$ cat src/rtl/zx_clk_pkg.sv
// Shared definitions for the clock-enable generator: power-on FSM encoding,
// default widths and the POR counter width helper.
package zx_clk_pkg;

  localparam logic [1:0] ST_WAIT_LOCK = 2'd0;
  localparam logic [1:0] ST_STRETCH   = 2'd1;
  localparam logic [1:0] ST_RUN       = 2'd2;

  localparam int DEF_DIV_W      = 8;
  localparam int DEF_POR_CYCLES = 1024;

  // POR counter width for a given stretch length: $clog2(POR_CYCLES+1).
  function automatic int por_width(input int cycles);
    return $clog2(cycles + 1);
  endfunction

endpackage

$ cat src/rtl/clk_enable_chan.sv
// One clock-enable channel: period counter, shadow/active divisor pair and
// registered rising/falling enable pulses.
module clk_enable_chan #(
  parameter int               DIV_W    = 8,
  parameter logic [DIV_W-1:0] DIV_INIT = '0
) (
  input  logic             clk_sys,
  input  logic             reset,
  input  logic             run_i,
  input  logic             clr_i,
  input  logic             resync_i,
  input  logic             en_i,
  input  logic [DIV_W-1:0] div_i,
  input  logic             load_i,
  output logic             ce_p_o,
  output logic             ce_n_o
);

  logic [DIV_W-1:0] cnt_q, cnt_d;
  logic [DIV_W-1:0] act_q, act_d;
  logic [DIV_W-1:0] shd_q, shd_d;
  logic             shv_q, shv_d;
  logic             ce_p_q, ce_p_d;
  logic             ce_n_q, ce_n_d;
  logic [DIV_W:0]   half_w;

  // One bit wider so D = 2^DIV_W-1 gives a correct mid-point.
  assign half_w = ({1'b0, act_q} + (DIV_W+1)'(1)) >> 1;

  always_comb begin
    cnt_d  = cnt_q;
    act_d  = act_q;
    shd_d  = shd_q;
    shv_d  = shv_q;
    ce_p_d = 1'b0;
    ce_n_d = 1'b0;
    if (clr_i) begin
      cnt_d = '0;
    end else if (resync_i) begin
      cnt_d = '0;
      if (shv_q) begin
        act_d = shd_q;
        shv_d = 1'b0;
      end
    end else if (run_i && en_i) begin
      ce_p_d = (cnt_q == '0);
      ce_n_d = ({1'b0, cnt_q} == half_w);
      if (cnt_q == act_q) begin
        cnt_d = '0;
        if (shv_q) begin
          act_d = shd_q;
          shv_d = 1'b0;
        end
      end else begin
        cnt_d = cnt_q + DIV_W'(1);
      end
    end
    // A load that lands on a boundary stays pending for the next one.
    if (load_i) begin
      shd_d = div_i;
      shv_d = 1'b1;
    end
  end

  always_ff @(posedge clk_sys) begin
    if (reset) begin
      cnt_q  <= '0;
      act_q  <= DIV_INIT;
      shd_q  <= DIV_INIT;
      shv_q  <= 1'b0;
      ce_p_q <= 1'b0;
      ce_n_q <= 1'b0;
    end else begin
      cnt_q  <= cnt_d;
      act_q  <= act_d;
      shd_q  <= shd_d;
      shv_q  <= shv_d;
      ce_p_q <= ce_p_d;
      ce_n_q <= ce_n_d;
    end
  end

  assign ce_p_o = ce_p_q;
  assign ce_n_o = ce_n_q;

endmodule

$ cat src/rtl/clk_enable_gen.sv
// Clock-enable generator: sequences system reset from PLL lock and drives
// NUM_CH phase-aligned enable channels from the single system clock.
module clk_enable_gen
  import zx_clk_pkg::*;
#(
  parameter int                      NUM_CH     = 3,
  parameter int                      DIV_W      = DEF_DIV_W,
  parameter logic [NUM_CH*DIV_W-1:0] DIV_INIT   = {8'd1, 8'd3, 8'd1},
  parameter int                      POR_CYCLES = DEF_POR_CYCLES
) (
  input  logic                      clk_sys,
  input  logic                      reset,
  input  logic                      pll_locked,
  input  logic [NUM_CH*DIV_W-1:0]   div_in,
  input  logic [NUM_CH-1:0]         div_load,
  input  logic [NUM_CH-1:0]         ch_en,
  input  logic                      resync,
  output logic [NUM_CH-1:0]         ce_p,
  output logic [NUM_CH-1:0]         ce_n,
  output logic                      sys_reset,
  output logic                      ready,
  output logic [1:0]                state_dbg
);

  localparam int               POR_W    = por_width(POR_CYCLES);
  localparam logic [POR_W-1:0] POR_LAST = POR_W'(POR_CYCLES - 1);

  logic [1:0]       state_q, state_d;
  logic [POR_W-1:0] por_q, por_d;
  logic             sys_reset_q, ready_q;
  logic             run;

  // The lock-sampling cycle in WAIT_LOCK counts as the first stretch cycle.
  always_comb begin
    state_d = state_q;
    por_d   = por_q;
    if (!pll_locked) begin
      state_d = ST_WAIT_LOCK;
      por_d   = '0;
    end else begin
      case (state_q)
        ST_WAIT_LOCK: begin
          if (POR_CYCLES <= 1) begin
            state_d = ST_RUN;
          end else begin
            state_d = ST_STRETCH;
            por_d   = POR_W'(1);
          end
        end
        ST_STRETCH: begin
          if (por_q == POR_LAST) begin
            state_d = ST_RUN;
            por_d   = '0;
          end else begin
            por_d = por_q + POR_W'(1);
          end
        end
        ST_RUN: ;
        default: state_d = ST_WAIT_LOCK;
      endcase
    end
  end

  always_ff @(posedge clk_sys) begin
    if (reset) begin
      state_q     <= ST_WAIT_LOCK;
      por_q       <= '0;
      sys_reset_q <= 1'b1;
      ready_q     <= 1'b0;
    end else begin
      state_q     <= state_d;
      por_q       <= por_d;
      sys_reset_q <= (state_d != ST_RUN);
      ready_q     <= (state_d == ST_RUN);
    end
  end

  assign run       = (state_q == ST_RUN);
  assign sys_reset = sys_reset_q;
  assign ready     = ready_q;
  assign state_dbg = state_q;

  for (genvar g = 0; g < NUM_CH; g++) begin : g_chan
    clk_enable_chan #(
      .DIV_W   (DIV_W),
      .DIV_INIT(DIV_INIT[g*DIV_W +: DIV_W])
    ) u_chan (
      .clk_sys (clk_sys),
      .reset   (reset),
      .run_i   (run),
      .clr_i   (!pll_locked),
      .resync_i(resync && run),
      .en_i    (ch_en[g]),
      .div_i   (div_in[g*DIV_W +: DIV_W]),
      .load_i  (div_load[g]),
      .ce_p_o  (ce_p[g]),
      .ce_n_o  (ce_n[g])
    );
  end

endmodule

$ cat config.mk
export PLATFORM = asap7
export DESIGN_NAME = clk_enable_gen
export DESIGN_NICKNAME = d
export VERILOG_FILES = /design/src/rtl/zx_clk_pkg.sv /design/src/rtl/clk_enable_chan.sv /design/src/rtl/clk_enable_gen.sv
export SDC_FILE = /design/constraint.sdc
export NUM_CORES = 1
export LEC_CHECK = 0
export ABC_AREA = 1
export BUFFER_PORTS_ARGS = -buffer_cell BUFx2_ASAP7_75t_R
export CAP_MARGIN = 5
export CELL_PAD_IN_SITES_DETAIL_PLACEMENT = 1
export CELL_PAD_IN_SITES_GLOBAL_PLACEMENT = 1
export CORE_MARGIN = 2.5
export CORE_UTILIZATION = 35
export CORNER = WC
export CTS_CLUSTER_SIZE = 28
export DETAILED_ROUTE_END_ITERATION = 16
export HOLD_SLACK_MARGIN = 12.0
export PLACE_DENSITY = 0.64
export SLEW_MARGIN = 25
export SYNTH_ARGS = -nofsm -noshare
export SYNTH_HDL_FRONTEND = slang
export SYNTH_SLANG_ARGS = --single-unit
$ cat constraint.sdc
# times in ps, capacitances in fF
create_clock -name clk_sys -period 365 [get_ports clk_sys]
set_input_delay 36.5 -clock clk_sys [delete_from_list [all_inputs] [get_ports clk_sys]]
set_output_delay 36.5 -clock clk_sys [all_outputs]
set_load 3 [all_outputs]
$ cat asap7_excerpts/config.mk
# Some lines of asap7/config.mk
# A value set with ?= is a default, which the design's own settings replace.
export DONT_USE_CELLS          = *x1p*_ASAP7* *xp*_ASAP7*
export DONT_USE_CELLS          += SDF* ICG*
export MIN_ROUTING_LAYER       ?= M2
export MIN_CLK_ROUTING_LAYER   ?= M4
export MAX_ROUTING_LAYER       ?= M7
$ cat asap7_excerpts/tech.lef
# Some lines of asap7/lef/asap7_tech_1x_201209.lef
LAYER M1
  TYPE ROUTING ;
  DIRECTION VERTICAL ;
  PITCH 0.036 ;
  WIDTH 0.018 ;
END M1
LAYER M2
  TYPE ROUTING ;
  DIRECTION HORIZONTAL ;
  WIDTH 0.018 ;
  PITCH 0.045 0.036 ;
END M2
LAYER M3
  TYPE ROUTING ;
  DIRECTION VERTICAL ;
  PITCH 0.036 ;
  WIDTH 0.018 ;
END M3
LAYER M4
  TYPE ROUTING ;
  DIRECTION HORIZONTAL ;
  PITCH 0.048 ;
  WIDTH 0.024 ;
END M4
LAYER M5
  TYPE ROUTING ;
  DIRECTION VERTICAL ;
  PITCH 0.048 ;
  WIDTH 0.024 ;
END M5
LAYER M6
  TYPE ROUTING ;
  DIRECTION HORIZONTAL ;
  PITCH 0.064 ;
  WIDTH 0.032 ;
END M6
LAYER M7
  TYPE ROUTING ;
  DIRECTION VERTICAL ;
  PITCH 0.064 ;
  WIDTH 0.032 ;
  TYPE ROUTING ;
  DIRECTION VERTICAL ;
END M7
# Some lines of asap7/lef/asap7sc7p5t_28_R_1x_220121a.lef
SITE asap7sc7p5t
  CLASS CORE ;
  SIZE 0.054 BY 0.270 ;
END asap7sc7p5t
$ cat asap7_excerpts/setRC.tcl
# Some lines of asap7/setRC.tcl
# kohm/um and fF/um, for estimates until the routed wires are extracted.
set_layer_rc -layer M2 -resistance 4.62311E-02 -capacitance 1.84542E-01
set_layer_rc -layer M3 -resistance 3.63251E-02 -capacitance 1.53955E-01
set_layer_rc -layer M4 -resistance 2.03083E-02 -capacitance 1.89434E-01
set_layer_rc -layer M5 -resistance 1.93005E-02 -capacitance 1.71593E-01
set_layer_rc -layer M6 -resistance 1.18619E-02 -capacitance 1.76146E-01
set_layer_rc -layer M7 -resistance 1.25311E-02 -capacitance 1.47030E-01
set_wire_rc -signal -resistance 3.23151E-02 -capacitance 1.73323E-01
set_wire_rc -clock -resistance 5.13971E-02 -capacitance 1.44549E-01
$ cat asap7_excerpts/cells.lib
/* An excerpt, not the whole library; the values are those that the flow read. It holds, for a
   selection of cell families, the type with the most total area after synthesis (run 1). Some cells
   of the worst setup path after synthesis (run 1) are included. Delay tables are given for some
   arcs of that path, cut to the rows and columns near its slews and loads. All files have the units
   and conditions of the first. Other cells, attributes and tables are omitted. */
/* asap7/lib/NLDM/asap7sc7p5t_AO_RVT_SS_nldm_211120.lib.gz */
library (asap7sc7p5t_AO_RVT_SS_nldm_211120) {
  delay_model : table_lookup;
  capacitive_load_unit (1,ff);
  leakage_power_unit : "1pW";
  time_unit : "1ps";
  voltage_unit : "1V";
  nom_temperature : 100;
  nom_voltage : 0.63;
  operating_conditions (PVT_0P63V_100C) {
    process : 1;
    temperature : 100;
    voltage : 0.63;
  }
  cell (AOI21x1_ASAP7_75t_R) {
    area : 0.11664;
    leakage_power () {
      value : 1808.77;
    }
    pin (Y) {
      direction : output;
      function : "(!A1 * !B) + (!A2 * !B)";
      max_capacitance : 23.04;
    }
    pin (A1) {
      direction : input;
      capacitance : 1.02945;
      rise_capacitance : 1.02081;
      fall_capacitance : 1.02945;
    }
    pin (A2) {
      direction : input;
      capacitance : 0.885352;
      rise_capacitance : 0.885352;
      fall_capacitance : 0.883103;
    }
    pin (B) {
      direction : input;
      capacitance : 1.06635;
      rise_capacitance : 1.06635;
      fall_capacitance : 1.06424;
    }
  }
}
/* asap7/lib/NLDM/asap7sc7p5t_INVBUF_RVT_SS_nldm_220122.lib.gz */
library (asap7sc7p5t_INVBUF_RVT_SS_nldm_211120) {
  lu_table_template (delay_template_7x7_x1) {
    variable_1 : input_net_transition;
    variable_2 : total_output_net_capacitance;
  }
  cell (BUFx12f_ASAP7_75t_R) {
    area : 0.26244;
    pin (Y) {
      direction : output;
      function : "A";
      max_capacitance : 368.64;
      timing () {
        related_pin : "A";
        timing_sense : positive_unate;
        timing_type : combinational;
        cell_rise (delay_template_7x7_x1) {
          index_1 ("40, 80");
          index_2 ("5.76, 11.52, 23.04");
          values ( \
            "32.95, 36.8993, 43.8158", \
            "42.113, 46.1799, 53.2984" \
          );
        }
      }
    }
    pin (A) {
      direction : input;
      capacitance : 2.17579;
      rise_capacitance : 2.17579;
      fall_capacitance : 2.17482;
    }
  }
  cell (INVx5_ASAP7_75t_R) {
    area : 0.10206;
    pin (Y) {
      direction : output;
      function : "!A";
      max_capacitance : 184.32;
      timing () {
        related_pin : "A";
        timing_sense : negative_unate;
        timing_type : combinational;
        cell_fall (delay_template_7x7_x1) {
          index_1 ("10, 20");
          index_2 ("2.88, 5.76");
          values ( \
            "8.94471, 11.8751", \
            "11.9147, 15.474" \
          );
        }
      }
    }
    pin (A) {
      direction : input;
      capacitance : 2.69779;
      rise_capacitance : 2.69779;
      fall_capacitance : 2.69494;
    }
  }
}
/* asap7/lib/NLDM/asap7sc7p5t_OA_RVT_SS_nldm_211120.lib.gz */
library (asap7sc7p5t_OA_RVT_SS_nldm_211120) {
  cell (OA21x2_ASAP7_75t_R) {
    area : 0.10206;
    leakage_power () {
      value : 2495.68;
    }
    pin (Y) {
      direction : output;
      function : "(A1 * B) + (A2 * B)";
      max_capacitance : 92.16;
    }
    pin (A1) {
      direction : input;
      capacitance : 0.513005;
      rise_capacitance : 0.508331;
      fall_capacitance : 0.513005;
    }
    pin (A2) {
      direction : input;
      capacitance : 0.542924;
      rise_capacitance : 0.542924;
      fall_capacitance : 0.542145;
    }
    pin (B) {
      direction : input;
      capacitance : 0.531608;
      rise_capacitance : 0.531608;
      fall_capacitance : 0.525547;
    }
  }
}
/* asap7/lib/NLDM/asap7sc7p5t_SEQ_RVT_SS_nldm_220123.lib */
library (asap7sc7p5t_SEQ_RVT_SS_nldm_220123) {
  lu_table_template (delay_template_7x7) {
    variable_1 : input_net_transition;
    variable_2 : total_output_net_capacitance;
  }
  cell (DFFHQNx1_ASAP7_75t_R) {
    area : 0.2916;
    leakage_power () {
      value : 3148.24;
    }
    pin (QN) {
      direction : output;
      function : "IQN";
      max_capacitance : 46.08;
      timing () {
        related_pin : "CLK";
        timing_sense : non_unate;
        timing_type : rising_edge;
        cell_rise (delay_template_7x7) {
          index_1 ("5, 10, 20");
          index_2 ("1.44, 2.88, 5.76");
          values ( \
            "76.5347, 89.0468, 110.158", \
            "78.3365, 90.8545, 111.962", \
            "82.0118, 94.5251, 115.641" \
          );
        }
      }
    }
    pin (CLK) {
      direction : input;
      capacitance : 0.446638;
      rise_capacitance : 0.446567;
      fall_capacitance : 0.446638;
    }
    pin (D) {
      direction : input;
      capacitance : 0.524726;
      rise_capacitance : 0.524726;
      fall_capacitance : 0.518657;
    }
    ff (IQN,IQNN) {
      clocked_on : "CLK";
      next_state : "!D";
    }
  }
}
/* asap7/lib/NLDM/asap7sc7p5t_SIMPLE_RVT_SS_nldm_211120.lib.gz */
library (asap7sc7p5t_SIMPLE_RVT_SS_nldm_211120) {
  lu_table_template (delay_template_7x7_x1) {
    variable_1 : input_net_transition;
    variable_2 : total_output_net_capacitance;
  }
  cell (AND3x4_ASAP7_75t_R) {
    area : 0.20412;
    pin (Y) {
      direction : output;
      function : "(A * B * C)";
      max_capacitance : 184.32;
      timing () {
        related_pin : "A";
        timing_sense : positive_unate;
        timing_type : combinational;
        cell_fall (delay_template_7x7_x1) {
          index_1 ("5, 10, 20");
          index_2 ("2.88, 5.76");
          values ( \
            "35.3681, 40.5858", \
            "36.969, 42.1861", \
            "40.3792, 45.5902" \
          );
        }
      }
    }
    pin (A) {
      direction : input;
      capacitance : 0.929651;
      rise_capacitance : 0.929185;
      fall_capacitance : 0.929651;
    }
    pin (B) {
      direction : input;
      capacitance : 0.88764;
      rise_capacitance : 0.88764;
      fall_capacitance : 0.854746;
    }
    pin (C) {
      direction : input;
      capacitance : 0.919501;
      rise_capacitance : 0.919501;
      fall_capacitance : 0.884543;
    }
  }
  cell (NAND2x2_ASAP7_75t_R) {
    area : 0.1458;
    pin (Y) {
      direction : output;
      function : "(!A) + (!B)";
      max_capacitance : 92.16;
      timing () {
        related_pin : "A";
        timing_sense : negative_unate;
        timing_type : combinational;
        cell_rise (delay_template_7x7_x1) {
          index_1 ("10, 20, 40");
          index_2 ("1.44, 2.88, 5.76");
          values ( \
            "16.5753, 21.4107, 30.8339", \
            "20.1572, 24.9434, 34.3372", \
            "26.9107, 32.4294, 42.0363" \
          );
        }
      }
    }
    pin (A) {
      direction : input;
      capacitance : 1.79122;
      rise_capacitance : 1.79122;
      fall_capacitance : 1.73033;
    }
    pin (B) {
      direction : input;
      capacitance : 1.91095;
      rise_capacitance : 1.91095;
      fall_capacitance : 1.90864;
    }
  }
  cell (NAND3x1_ASAP7_75t_R) {
    area : 0.16038;
    leakage_power () {
      value : 1108.92;
    }
    pin (Y) {
      direction : output;
      function : "(!A) + (!B) + (!C)";
      max_capacitance : 46.08;
    }
    pin (A) {
      direction : input;
      capacitance : 1.2053;
      rise_capacitance : 1.2042;
      fall_capacitance : 1.2053;
    }
    pin (B) {
      direction : input;
      capacitance : 1.17111;
      rise_capacitance : 1.17111;
      fall_capacitance : 1.12726;
    }
    pin (C) {
      direction : input;
      capacitance : 1.11928;
      rise_capacitance : 1.11928;
      fall_capacitance : 1.06684;
    }
  }
  cell (XOR2x2_ASAP7_75t_R) {
    area : 0.16038;
    leakage_power () {
      value : 3291.53;
    }
    pin (Y) {
      direction : output;
      function : "(A * !B) + (!A * B)";
      max_capacitance : 92.16;
    }
    pin (A) {
      direction : input;
      capacitance : 0.847255;
      rise_capacitance : 0.783507;
      fall_capacitance : 0.847255;
    }
    pin (B) {
      direction : input;
      capacitance : 0.901156;
      rise_capacitance : 0.901156;
      fall_capacitance : 0.893152;
    }
  }
}
Use of the excerpt's cells after synthesis (run 1)
Instances and area: DFFHQNx1 (number 95, total area 27.702 um2); NAND3x1 (number 35, total area 5.613 um2); OA21x2 (number 50, total area 5.103 um2); AOI21x1 (number 43, total area 5.016 um2); XOR2x2 (number 29, total area 4.651 um2); NAND2x2 (number 7, total area 1.021 um2); BUFx12f (number 2, total area 0.525 um2); AND3x4 (number 2, total area 0.408 um2); INVx5 (number 1, total area 0.102 um2); types not in the excerpt (30) (number 395, total area 34.496 um2); all cells (number 659, total area 84.637 um2).

Slew, load and delay along the worst setup path after synthesis (run 1)
No wires, ideal clock.

Kind: reg-to-reg. Launch clock arrival: 0.0 ps.

Arcs: DFFHQNx1 (arc CLK->QN, edge in and out rise->rise, input transition 0.0 ps, fanout 1, output load 2.18 fF, arc delay 81.1 ps, arrival at the output 81.1 ps); BUFx12f (arc A->Y, edge in and out rise->rise, input transition 49.2 ps, fanout 8, output load 8.68 fF, arc delay 37.1 ps, arrival at the output 118.2 ps); INVx5 (arc A->Y, edge in and out rise->fall, input transition 18.7 ps, fanout 2, output load 2.72 fF, arc delay 11.4 ps, arrival at the output 129.5 ps); BUFx12f (arc A->Y, edge in and out fall->fall, input transition 10.7 ps, fanout 11, output load 11.34 fF, arc delay 29.1 ps, arrival at the output 158.6 ps); AND3x4 (arc A->Y, edge in and out fall->fall, input transition 17.8 ps, fanout 5, output load 4.39 fF, arc delay 42.4 ps, arrival at the output 201.0 ps); NAND2x2 (arc A->Y, edge in and out fall->rise, input transition 22.5 ps, fanout 3, output load 2.92 fF, arc delay 26.0 ps, arrival at the output 227.0 ps); NOR2x2 (arc B->Y, edge in and out rise->fall, input transition 32.6 ps, fanout 3, output load 2.96 fF, arc delay 23.8 ps, arrival at the output 250.8 ps); NAND2x2 (arc B->Y, edge in and out fall->rise, input transition 37.3 ps, fanout 3, output load 3.32 fF, arc delay 30.1 ps, arrival at the output 280.9 ps); NOR2x2 (arc B->Y, edge in and out rise->fall, input transition 38.2 ps, fanout 4, output load 2.50 fF, arc delay 24.0 ps, arrival at the output 305.0 ps); OR3x1 (arc A->Y, edge in and out fall->fall, input transition 37.8 ps, fanout 1, output load 1.06 fF, arc delay 50.8 ps, arrival at the output 355.8 ps); AOI21x1 (arc B->Y, edge in and out fall->rise, input transition 22.9 ps, fanout 1, output load 0.52 fF, arc delay 18.9 ps, arrival at the output 374.6 ps).

Arrival time: 374.6 ps. Required time: 335.1 ps. Path slack: -39.5 ps.

==> impl_metrics.yaml, run 1 <==
outcome:
  status: "finished, violations left"
  violations: "setup timing"
timing:
  slew_violations: 0
  finalHoldViolCount: 0
  max_clock_freq_mhz: 2500
  timing.final.ws_setup_ps: -34.8
  worst_pin_slew_ps: 172
  setup_viol: 49
  clock_skew_ps: 7.38
  finalSetupTns_ps: -897
  fin_crit_sh_pct: 110
  rsz0062_at_grt: "yes"
  max_slew_margin_pct: 46.2
  period_needed_ps: 400
cts:
  numCtsBuffers: 9
  clk_latency_ps: 97
  cts.sinks: 95
  cts_buffer_depth: 2
  clkTransAtPathRegs_ps: 42
  clockRootBuffer: "BUFx4"
  cts_max_level: 3
  cts_tree: "done"
critical_path:
  end_kind: "flip-flop"
  max_stage_delay_ps: 106
  crit_path_top_delay_cell: "DFFHQNx1"
  critPathLaunchType: "flip-flop"
  cp_data_required_time_ps: 440
  crit_chain: "INVx5, BUFx6f, AND3x4, NAND2x2, NOR2x2, NAND2x2, NOR2x2, OR3x1, AOI21x1"
  worstSetupPathType: "reg2reg"
  cp.arrival_ps: 475
  path_max_fanout: 4
routing:
  wl_m3_um: 904
  dr.pass1.iters: 2
  first_iter_violations: 89
  wl_m4_um: 80
  routed_wl_um: 1710
  drc_errors: 0
  via_count: 5832
  antenna_left: 0
  wl_per_cell_um: 1.71
  via_per_inst: 5.85
  m2_length_um: 685
grt:
  use_m4_pct: 1.56
  busiest_layer: "M3"
  grt_max_degree: 19
  grtUsagem2_pct: 10.1
  overflow: 0
  grt_usage_pct: 5.02
  grt_pass1_vias: 6190
  gr-usage-m3_pct: 11.2
  grt_pass1_wl_um: 2850
synth:
  ys_top_cells_by_area: "DFFHQNx1 (33%), NAND3x1 (6.6%), OA21x2 (6.0%)"
  ys_seq_elements: 95
  ys_seq_area_share_pct: 32.7
  synth_cells: 659
  synth_nets: 693
  synthArstFlopShare_pct: 0
  synth_top_cell_by_area: "DFFHQNx1"
  synth_cell_types: 39
  ys_warn_count: 1
  syn-mean-instance-area_um2: 0.128
  syn_area_um2: 84.6
  synth_flop_cell: "DFFHQNx1"
  synth_top_area_share_pct: 32.7
floorplan:
  chipWidth_um: 20.6
  io_pins: 44
  die_h_um: 20.6
  start_util_pct: 36.1
  dieArea_um2: 422
  rows: 56
  coreArea_um2: 234
placed_design:
  globalplace.congestion: 0.547
  dpl_cell_area_um2: 97.3
  port-buffer-count: 43
  pre_cts_ws_ps: -35.2
  dp_hpwl_um: 1370
  dp.cells: 894
final_layout:
  drive_above_1_share_pct: 49.8
  fillers: 1567
  regArea_um2: 27.7
  fin_cells: 997
  multi_input_area_um2: 50.5
  num_antenna_cells: 0
  areaGrowthSynthToFinish_pct: 26.6
  fin_nets: 915
  fin_area_um2: 107
  mostFrequentLayoutCell: "BUFx2"
  final_cell_mix: "BUFx2 (216), INVx1 (97), DFFHQNx1 (95), OA21x2 (50), NAND2x1 (44)"
power:
  ir_drop_mv: 1.55
  p_per_area_mw_per_mm2: 3990
  power_leakage_nw: 1510
job:
  cap_violations: 0
min_path:
  min_path_type: "in2reg"
## state kept, by name (all words and copies together), names as in the netlist
register	flops
g_chan.u_chan.act_q	24
sys_reset	1
g_chan.u_chan.ce_n_o	3
state_dbg	2
g_chan.u_chan.ce_p_o	3
g_chan.u_chan.cnt_q	24
g_chan.u_chan.shv_q	3
g_chan.u_chan.shd_q	24
por_q	11
## worst paths after layout
path,start,to,slack (ps),cells after the start
worst min-delay path,div_load[2],g_chan[2].u_chan.shd_q[0],21,4
worst min register to register,por_q[10],por_q[10],95,2
worst max-delay path,state_dbg[1],g_chan[0].u_chan.cnt_q[5],-35,9
worst max register to register,state_dbg[1],g_chan[0].u_chan.cnt_q[5],-35,9
## metal layers
| metal | vias up | part of all wire, % |
|---|---|---|
| M1 | 2536 | - |
| M2 | 3170 | 40 |
| M3 | 88 | 53 |
| M4 | 36 | 4.7 |
| M5 | 2 | 2.1 |
| M6 | 0 | 0 |
| M7 | - | 0 |
## cells by family (layout without fill, tap and decap cells)
logic type             after synthesis  count (layout)  synth area share, %
AND/OR/NAND/NOR                    204             204                 26.2
XOR/XNOR                            58              58                 11.0
flip-flops                          95              95                 32.7
buffers and inverters              146             372                 9.63
AO/OA/AOI/OAI                      156             156                 20.4
## cell usage after synthesis (2+ instances only)
master and number:
NAND2x2 7, AND4x2 2, AO21x1 13, OAI22x1 3
OR4x1 2, INVx1 105, NOR2x1 48, AND3x1 15
OAI21x1 38, NAND3x1 35, AND4x1 6, XNOR2x2 27
AND5x1 3, BUFx12f 2, XNOR2x1 2, NOR3x1 9
AND2x2 16, AOI21x1 43, OA21x2 50, OA211x2 5
XOR2x2 29, AND3x4 2, AOI211x1 2, INVx2 3
DFFHQNx1 95, NAND2x1 50, BUFx2 25, NOR2x2 2
OR2x2 3, BUFx3 8
## power by group
group	total (mW)	internal (mW)	switching [mW]	leakage (nW)
combinational	0.0499	0.0237	0.0250	1240
clock	0.130	0.0507	0.0796	24.2
sequential	0.248	0.245	0.00203	254
## stage by stage
step | hold slack [ps] | util [%] | power, mW
floorplan | 47.8 | - | 0.288
global placement | 75.6 | 41.5 | 0.297
detailed placement | 77.8 | 41.5 | 0.298
CTS | 15.5 | 44.8 | 0.430
global route | 12.9 | 45.7 | 0.441
finish | 21.3 | 45.7 | 0.428
## area by class of cell
cell class / count / share of cell area [%]
Clock buffer: 12 / 1.18
Clock inverter: 3 / 0.204
Inverter: 110 / 4.75
Multi-Input combinational cell: 418 / 47.1
Sequential cell: 95 / 25.8
Tap cell: 112 / 3.05
Timing Repair Buffer: 247 / 17.9
## timing repair
action,in CTS,in global routing
endpoints found under the setup margin,62,61
endpoints found under the hold margin,27,0
gates resized for setup,28,36
pin swaps,50,44
hold buffers,59,0
setup buffers,15,17
## worst max-delay path, delay by kind of cell (launching register included)
| family | cells | cell delay, ps |
|---|---|---|
| flip-flops | 1 | 106 |
| buffers and inverters | 2 | 54 |
| AND/OR/NAND/NOR | 6 | 196 |
| AO/OA/AOI/OAI | 1 | 20 |
Note: power is estimated with default switching activity, not from simulation.
==> run 2: changes to the inputs <==
- PLACE_DENSITY: 0.64 -> 0.62
- clock period: 365 -> 390 ps (I/O delays scaled with it)
==> impl_metrics.yaml, run 2 (synthesized netlist as in run 1, its figures left out) <==
cts:
  clk_latency_ps: 98
  clockRootBuffer: "BUFx4"
  cts_max_level: 3
  numCtsBuffers: 9
  cts_tree: "done"
  clkTransAtPathRegs_ps: 46
  cts_buffer_depth: 2
  cts.sinks: 95
routing:
  wl_m4_um: 61
  routed_wl_um: 1650
  drc_errors: 0
  dr.pass1.iters: 3
  antenna_left: 0
  first_iter_violations: 68
  m2_length_um: 726
  via_count: 5693
  wl_m3_um: 818
  wl_per_cell_um: 1.73
  via_per_inst: 5.96
timing:
  timing.final.ws_setup_ps: -12.6
  slew_violations: 0
  max_clock_freq_mhz: 2480
  whs_ps: 18.8
  worst_pin_slew_ps: 185
  clock_skew_ps: 7.63
  period_needed_ps: 403
  fin_crit_sh_pct: 103
  finalHoldViolCount: 0
  setup_viol: 23
  rsz0062_at_grt: "yes"
  max_slew_margin_pct: 42.1
placed_design:
  globalplace.congestion: 0.547
  dp_hpwl_um: 1320
  port-buffer-count: 43
  dpl_cell_area_um2: 94.4
final_layout:
  fin_nets: 873
  final_cell_mix: "BUFx2 (180), INVx1 (99), DFFHQNx1 (95), OA21x2 (50), NAND2x1 (46)"
  fin_area_um2: 104
  num_antenna_cells: 0
  mostFrequentLayoutCell: "BUFx2"
  drive_above_1_share_pct: 46.1
  post-route-util_pct: 44.2
  areaGrowthSynthToFinish_pct: 22.3
  reg.largest.list: "g_chan.u_chan.act_q: 24 flops, g_chan.u_chan.cnt_q: 24 flops, g_chan.u_chan.shd_q: 24 flops"
outcome:
  violations: "setup timing"
  status: "finished, violations left"
floorplan:
  chipWidth_um: 20.6
  coreArea_um2: 234
  die_h_um: 20.6
  io_pins: 44
  dieArea_um2: 422
  start_util_pct: 36.1
  rows: 56
critical_path:
  crit_path_top_delay_cell: "DFFHQNx1"
  worstSetupPathType: "reg2reg"
  path_buf_inv: 2
  crit_family: "simple AND/OR/NAND/NOR gates"
  crit_chain: "XNOR2x2, NAND2x1, NOR2x1, NAND2x1, OAI21x1, BUFx3, OR4x1, INVx1"
  cp.arrival_ps: 478
  cp_data_required_time_ps: 466
  end_kind: "flip-flop"
  max_stage_delay_ps: 95
  critPathLaunchType: "flip-flop"
  path_max_fanout: 4
  critPathMostFrequentCell: "NAND2x1"
  r2r_setup_slack_ps: -13
grt:
  grt_pass1_wl_um: 2730
  grt_max_degree: 29
  grt_pass1_vias: 5813
  grt_usage_pct: 4.80
  overflow: 0
job:
  cap_violations: 0
power:
  power_leakage_nw: 1420
  p_per_area_mw_per_mm2: 4130
  ir_drop_mv: 1.48
min_path:
  min_path_type: "in2reg"
run 2: final timing paths:
check,start,endpoint,depth (start not counted)
setup / recovery,g_chan[2].u_chan.act_q[4],g_chan[2].u_chan.cnt_q[3],8
hold / removal,div_load[0],g_chan[0].u_chan.shd_q[0],4
setup reg to reg,g_chan[2].u_chan.act_q[4],g_chan[2].u_chan.cnt_q[3],8
hold reg to reg,por_q[10],por_q[10],2
run 2: final cells by class:
cell class,instances,area [um^2]
Clock buffer,12,1.76
Tap cell,112,3.27
Fill cell,1508,131
Timing Repair Buffer,205,15.8
Inverter,110,5.04
Sequential cell,95,27.7
Clock inverter,3,0.248
Multi-Input combinational cell,418,49.7
run 2: power by group:
group          switching (mW)  leakage, nW  internal, mW  total, mW
combinational          0.0227         1130        0.0215     0.0454
sequential            0.00183          254         0.230      0.232
clock                  0.0779         37.1        0.0726      0.151
run 2: timing repair:
item                       4_1_cts  5_1_grt
hold endpoints to repair        27        0
setup endpoints to repair       37       45
setup buffers                   18        3
pin swaps                       43       13
gates cloned                     0        0
hold buffers                    59        0
resized for setup               22       11
run 2: worst min-delay path, stage by stage:
cell and delay (ps):
BUFx2 19, BUFx2 42, OAI21x1 18, BUFx2 26
run 2: stage by stage:
step	power (mW)	std cells	TNS (ps)	setup slack (ps)
2_1_floorplan	0.270	659	-102	-11.2
3_3_place_gp	0.278	860	-62.4	-10.9
3_5_place_dp	0.278	860	-194	-19.4
4_1_cts	0.432	952	-185	-12.3
5_1_grt	0.440	955	-647	-28.8
6_report	0.428	955	-125	-12.6
run 2: per-layer routing:
metal	vias to the layer above	global-route usage (%)	share of wire, %
M5	2	1.31	2.9
M7	-	0	0
M2	3093	10.5	44
M3	106	9.97	49
M4	40	1.44	3.7
M6	0	0	0
M1	2452	-	-
==> run 3: changes to the inputs <==
- ABC_CLOCK_PERIOD_IN_PS: unset -> 412
- SYNTH_HIERARCHICAL: unset -> 1
- SYNTH_MINIMUM_KEEP_SIZE: unset -> 0
- clock period: 390 -> 412 ps (I/O delays scaled with it)
==> impl_metrics.yaml, run 3 <==
outcome:
  status: "finished clean"
synth:
  ys_seq_area_share_pct: 29.7
  synth_compound_area_share_pct: 22.6
  synth_cell_types: 32
  ys_top_cells_by_area: "DFFHQNx1 (30%), AOI21x1 (8.6%), NAND2x1 (7.8%)"
  synth_cells: 738
  ys_seq_elements: 95
  synthArstFlopShare_pct: 0
  synth-adder-area-share_pct: 0
  synth.most_common_cell: "INVx1"
  synth_nets: 772
  synth_top_cell_by_area: "DFFHQNx1"
  synth_top_area_share_pct: 29.7
  syn-mean-instance-area_um2: 0.126
  netlist_top_cells_count: "INVx1 (105), DFFHQNx1 (95), NAND2x1 (83), AOI21x1 (69), NOR2x1 (67)"
  synth_xor_xnor_area_share_pct: 12.6
  ys_warn_count: 35
  synthSimpleGateAreaFrac_pct: 25.4
  syn_area_um2: 93.2
  synth_comb_area_leader: "simple AND/OR/NAND/NOR gates"
  synth_flop_cell: "DFFHQNx1"
min_path:
  min_path_type: "in2reg"
  hold-path-cell-count: 5
cts:
  cts.sinks: 95
  cts_tree: "done"
  clk_latency_ps: 101
  cts_max_level: 3
  clkTransAtPathRegs_ps: 50
  clockRootBuffer: "BUFx4"
  cts_buffer_depth: 2
  numCtsBuffers: 9
timing:
  clock_skew_ps: 7.74
  slew_violations: 0
  rsz0062_at_grt: "no"
  whs_ps: 21.8
  max_slew_margin_pct: 65.4
  period_needed_ps: 399
  max_clock_freq_mhz: 2510
  finalHoldViolCount: 0
  setup_viol: 0
  timing.final.ws_setup_ps: 13.2
  worst_pin_slew_ps: 111
  fin_crit_sh_pct: 96.8
grt:
  grt_pass1_wl_um: 3130
  overflow: 0
  grt_pass1_vias: 6637
  grt_max_degree: 18
  grt_usage_pct: 5.17
power:
  combPwrFrac_pct: 10.2
  seqPwrFrac_pct: 51.8
  swShare_pct: 25.3
  fin_total_pwr_mw: 0.424
  ir_drop_mv: 1.47
  p_switching_mw: 0.107
  power_leakage_nw: 1560
  clkPwrFrac_pct: 38.0
  cellInternalPower_mw: 0.315
  p_per_area_mw_per_mm2: 3740
routing:
  antenna_left: 0
  dr.pass1.iters: 2
  wl_m3_um: 1030
  via_count: 6400
  via_per_inst: 6.03
  m2_length_um: 774
  routed_wl_um: 1950
  wl_m4_um: 91
  wl_per_cell_um: 1.84
  first_iter_violations: 71
  top_layer_used: "M5"
  drc_errors: 0
critical_path:
  critPathLaunchType: "flip-flop"
  cp_data_required_time_ps: 491
  cp.arrival_ps: 477
  r2r.worst_path.cells: 7
  end_kind: "flip-flop"
  path_max_fanout: 7
  worstSetupPathType: "reg2reg"
floorplan:
  rows: 59
  start_util_pct: 36.0
  dieArea_um2: 454
  io_pins: 44
  die_h_um: 21.3
  chipWidth_um: 21.3
  coreArea_um2: 259
final_layout:
  mostFrequentLayoutCell: "BUFx2"
  fin_nets: 972
  final_cell_mix: "BUFx2 (200), INVx1 (101), DFFHQNx1 (95), NAND2x1 (83), AOI21x1 (69)"
  drive_above_1_share_pct: 40.8
  reg.largest.list: "g_chan.u_chan/act_q: 24 flops, g_chan.u_chan/cnt_q: 24 flops, g_chan.u_chan/shd_q: 24 flops"
  num_antenna_cells: 0
  areaGrowthSynthToFinish_pct: 21.6
  fin_cells: 1061
  fillers: 1699
job:
  cap_violations: 0
placed_design:
  dp.cells: 950
  pre_cts_ws_ps: -5.01
  dp_hpwl_um: 1550
  port-buffer-count: 43
  globalplace.congestion: 0.553
-- run 3: timing repair --
action                     CTS  global route
resized for setup            3            14
hold buffers                69             5
setup endpoints to repair   16            38
pin swaps                    0             3
setup buffers                9            12
hold endpoints to repair    31             5
-- run 3: worst paths after layout --
path | from | slack (ps) | end
max | state_dbg[1] | 13 | g_chan[0].u_chan/cnt_q[7]
min | div_in[16] | 22 | g_chan[2].u_chan/shd_q[0]
min reg2reg | g_chan[0].u_chan/shd_q[2] | 97 | g_chan[0].u_chan/act_q[2]
max reg2reg | state_dbg[1] | 13 | g_chan[0].u_chan/cnt_q[7]
-- run 3: final cells by class --
type	instances	area (um^2)	share of cell area, %
Inverter	114	5.39	4.76
Multi-Input combinational cell	498	57.2	50.5
Sequential cell	95	27.7	24.4
Timing Repair Buffer	220	16.6	14.7
Clock inverter	4	1.06	0.939
Clock buffer	12	1.87	1.65
Tap cell	118	3.44	3.04
-- run 3: metrics by stage --
step | area (um^2) | util (%) | setup TNS [ps]
floorplan | 93.4 | - | -16.0
global placement | 102 | 39.6 | 0
detailed placement | 102 | 39.6 | -26.6
CTS | 111 | 43.0 | 0
global route | 113 | 43.8 | 0
finish | 113 | 43.8 | 0
-- run 3: logic make-up (layout without fill, tap and decap cells) --
group / Yosys count / after routing
flops: 95 / 95
buf+inv: 145 / 350
simple gates: 235 / 235
xor+xnor: 72 / 72
compound gates: 191 / 191
-- run 3: power groups by stage --
stage                     logic [mW]  clock network, mW  registers, mW
after CTS                     0.0424              0.164          0.219
after floorplan               0.0249                  0          0.229
after global placement        0.0330                  0          0.229
after global routing          0.0456              0.169          0.220
final                         0.0432              0.161          0.219
after detailed placement      0.0334                  0          0.229
-- run 3: per-layer routing --
layer / track usage (%) / up-vias
M6: 0 / 0
M5: 1.26 / 0
M1: - / 2725
M3: 11.5 / 128
M2: 10.5 / 3495
M4: 1.59 / 52
M7: 0 / -
-- run 3: worst max-delay path, cell delays in order (launching register included) --
cell	delay [ps]
DFFHQNx1	93
BUFx6f	43
NOR2x2	34
AND2x4	47
INVx1	44
NOR3x2	51
AO21x1	44
AOI21x1	19
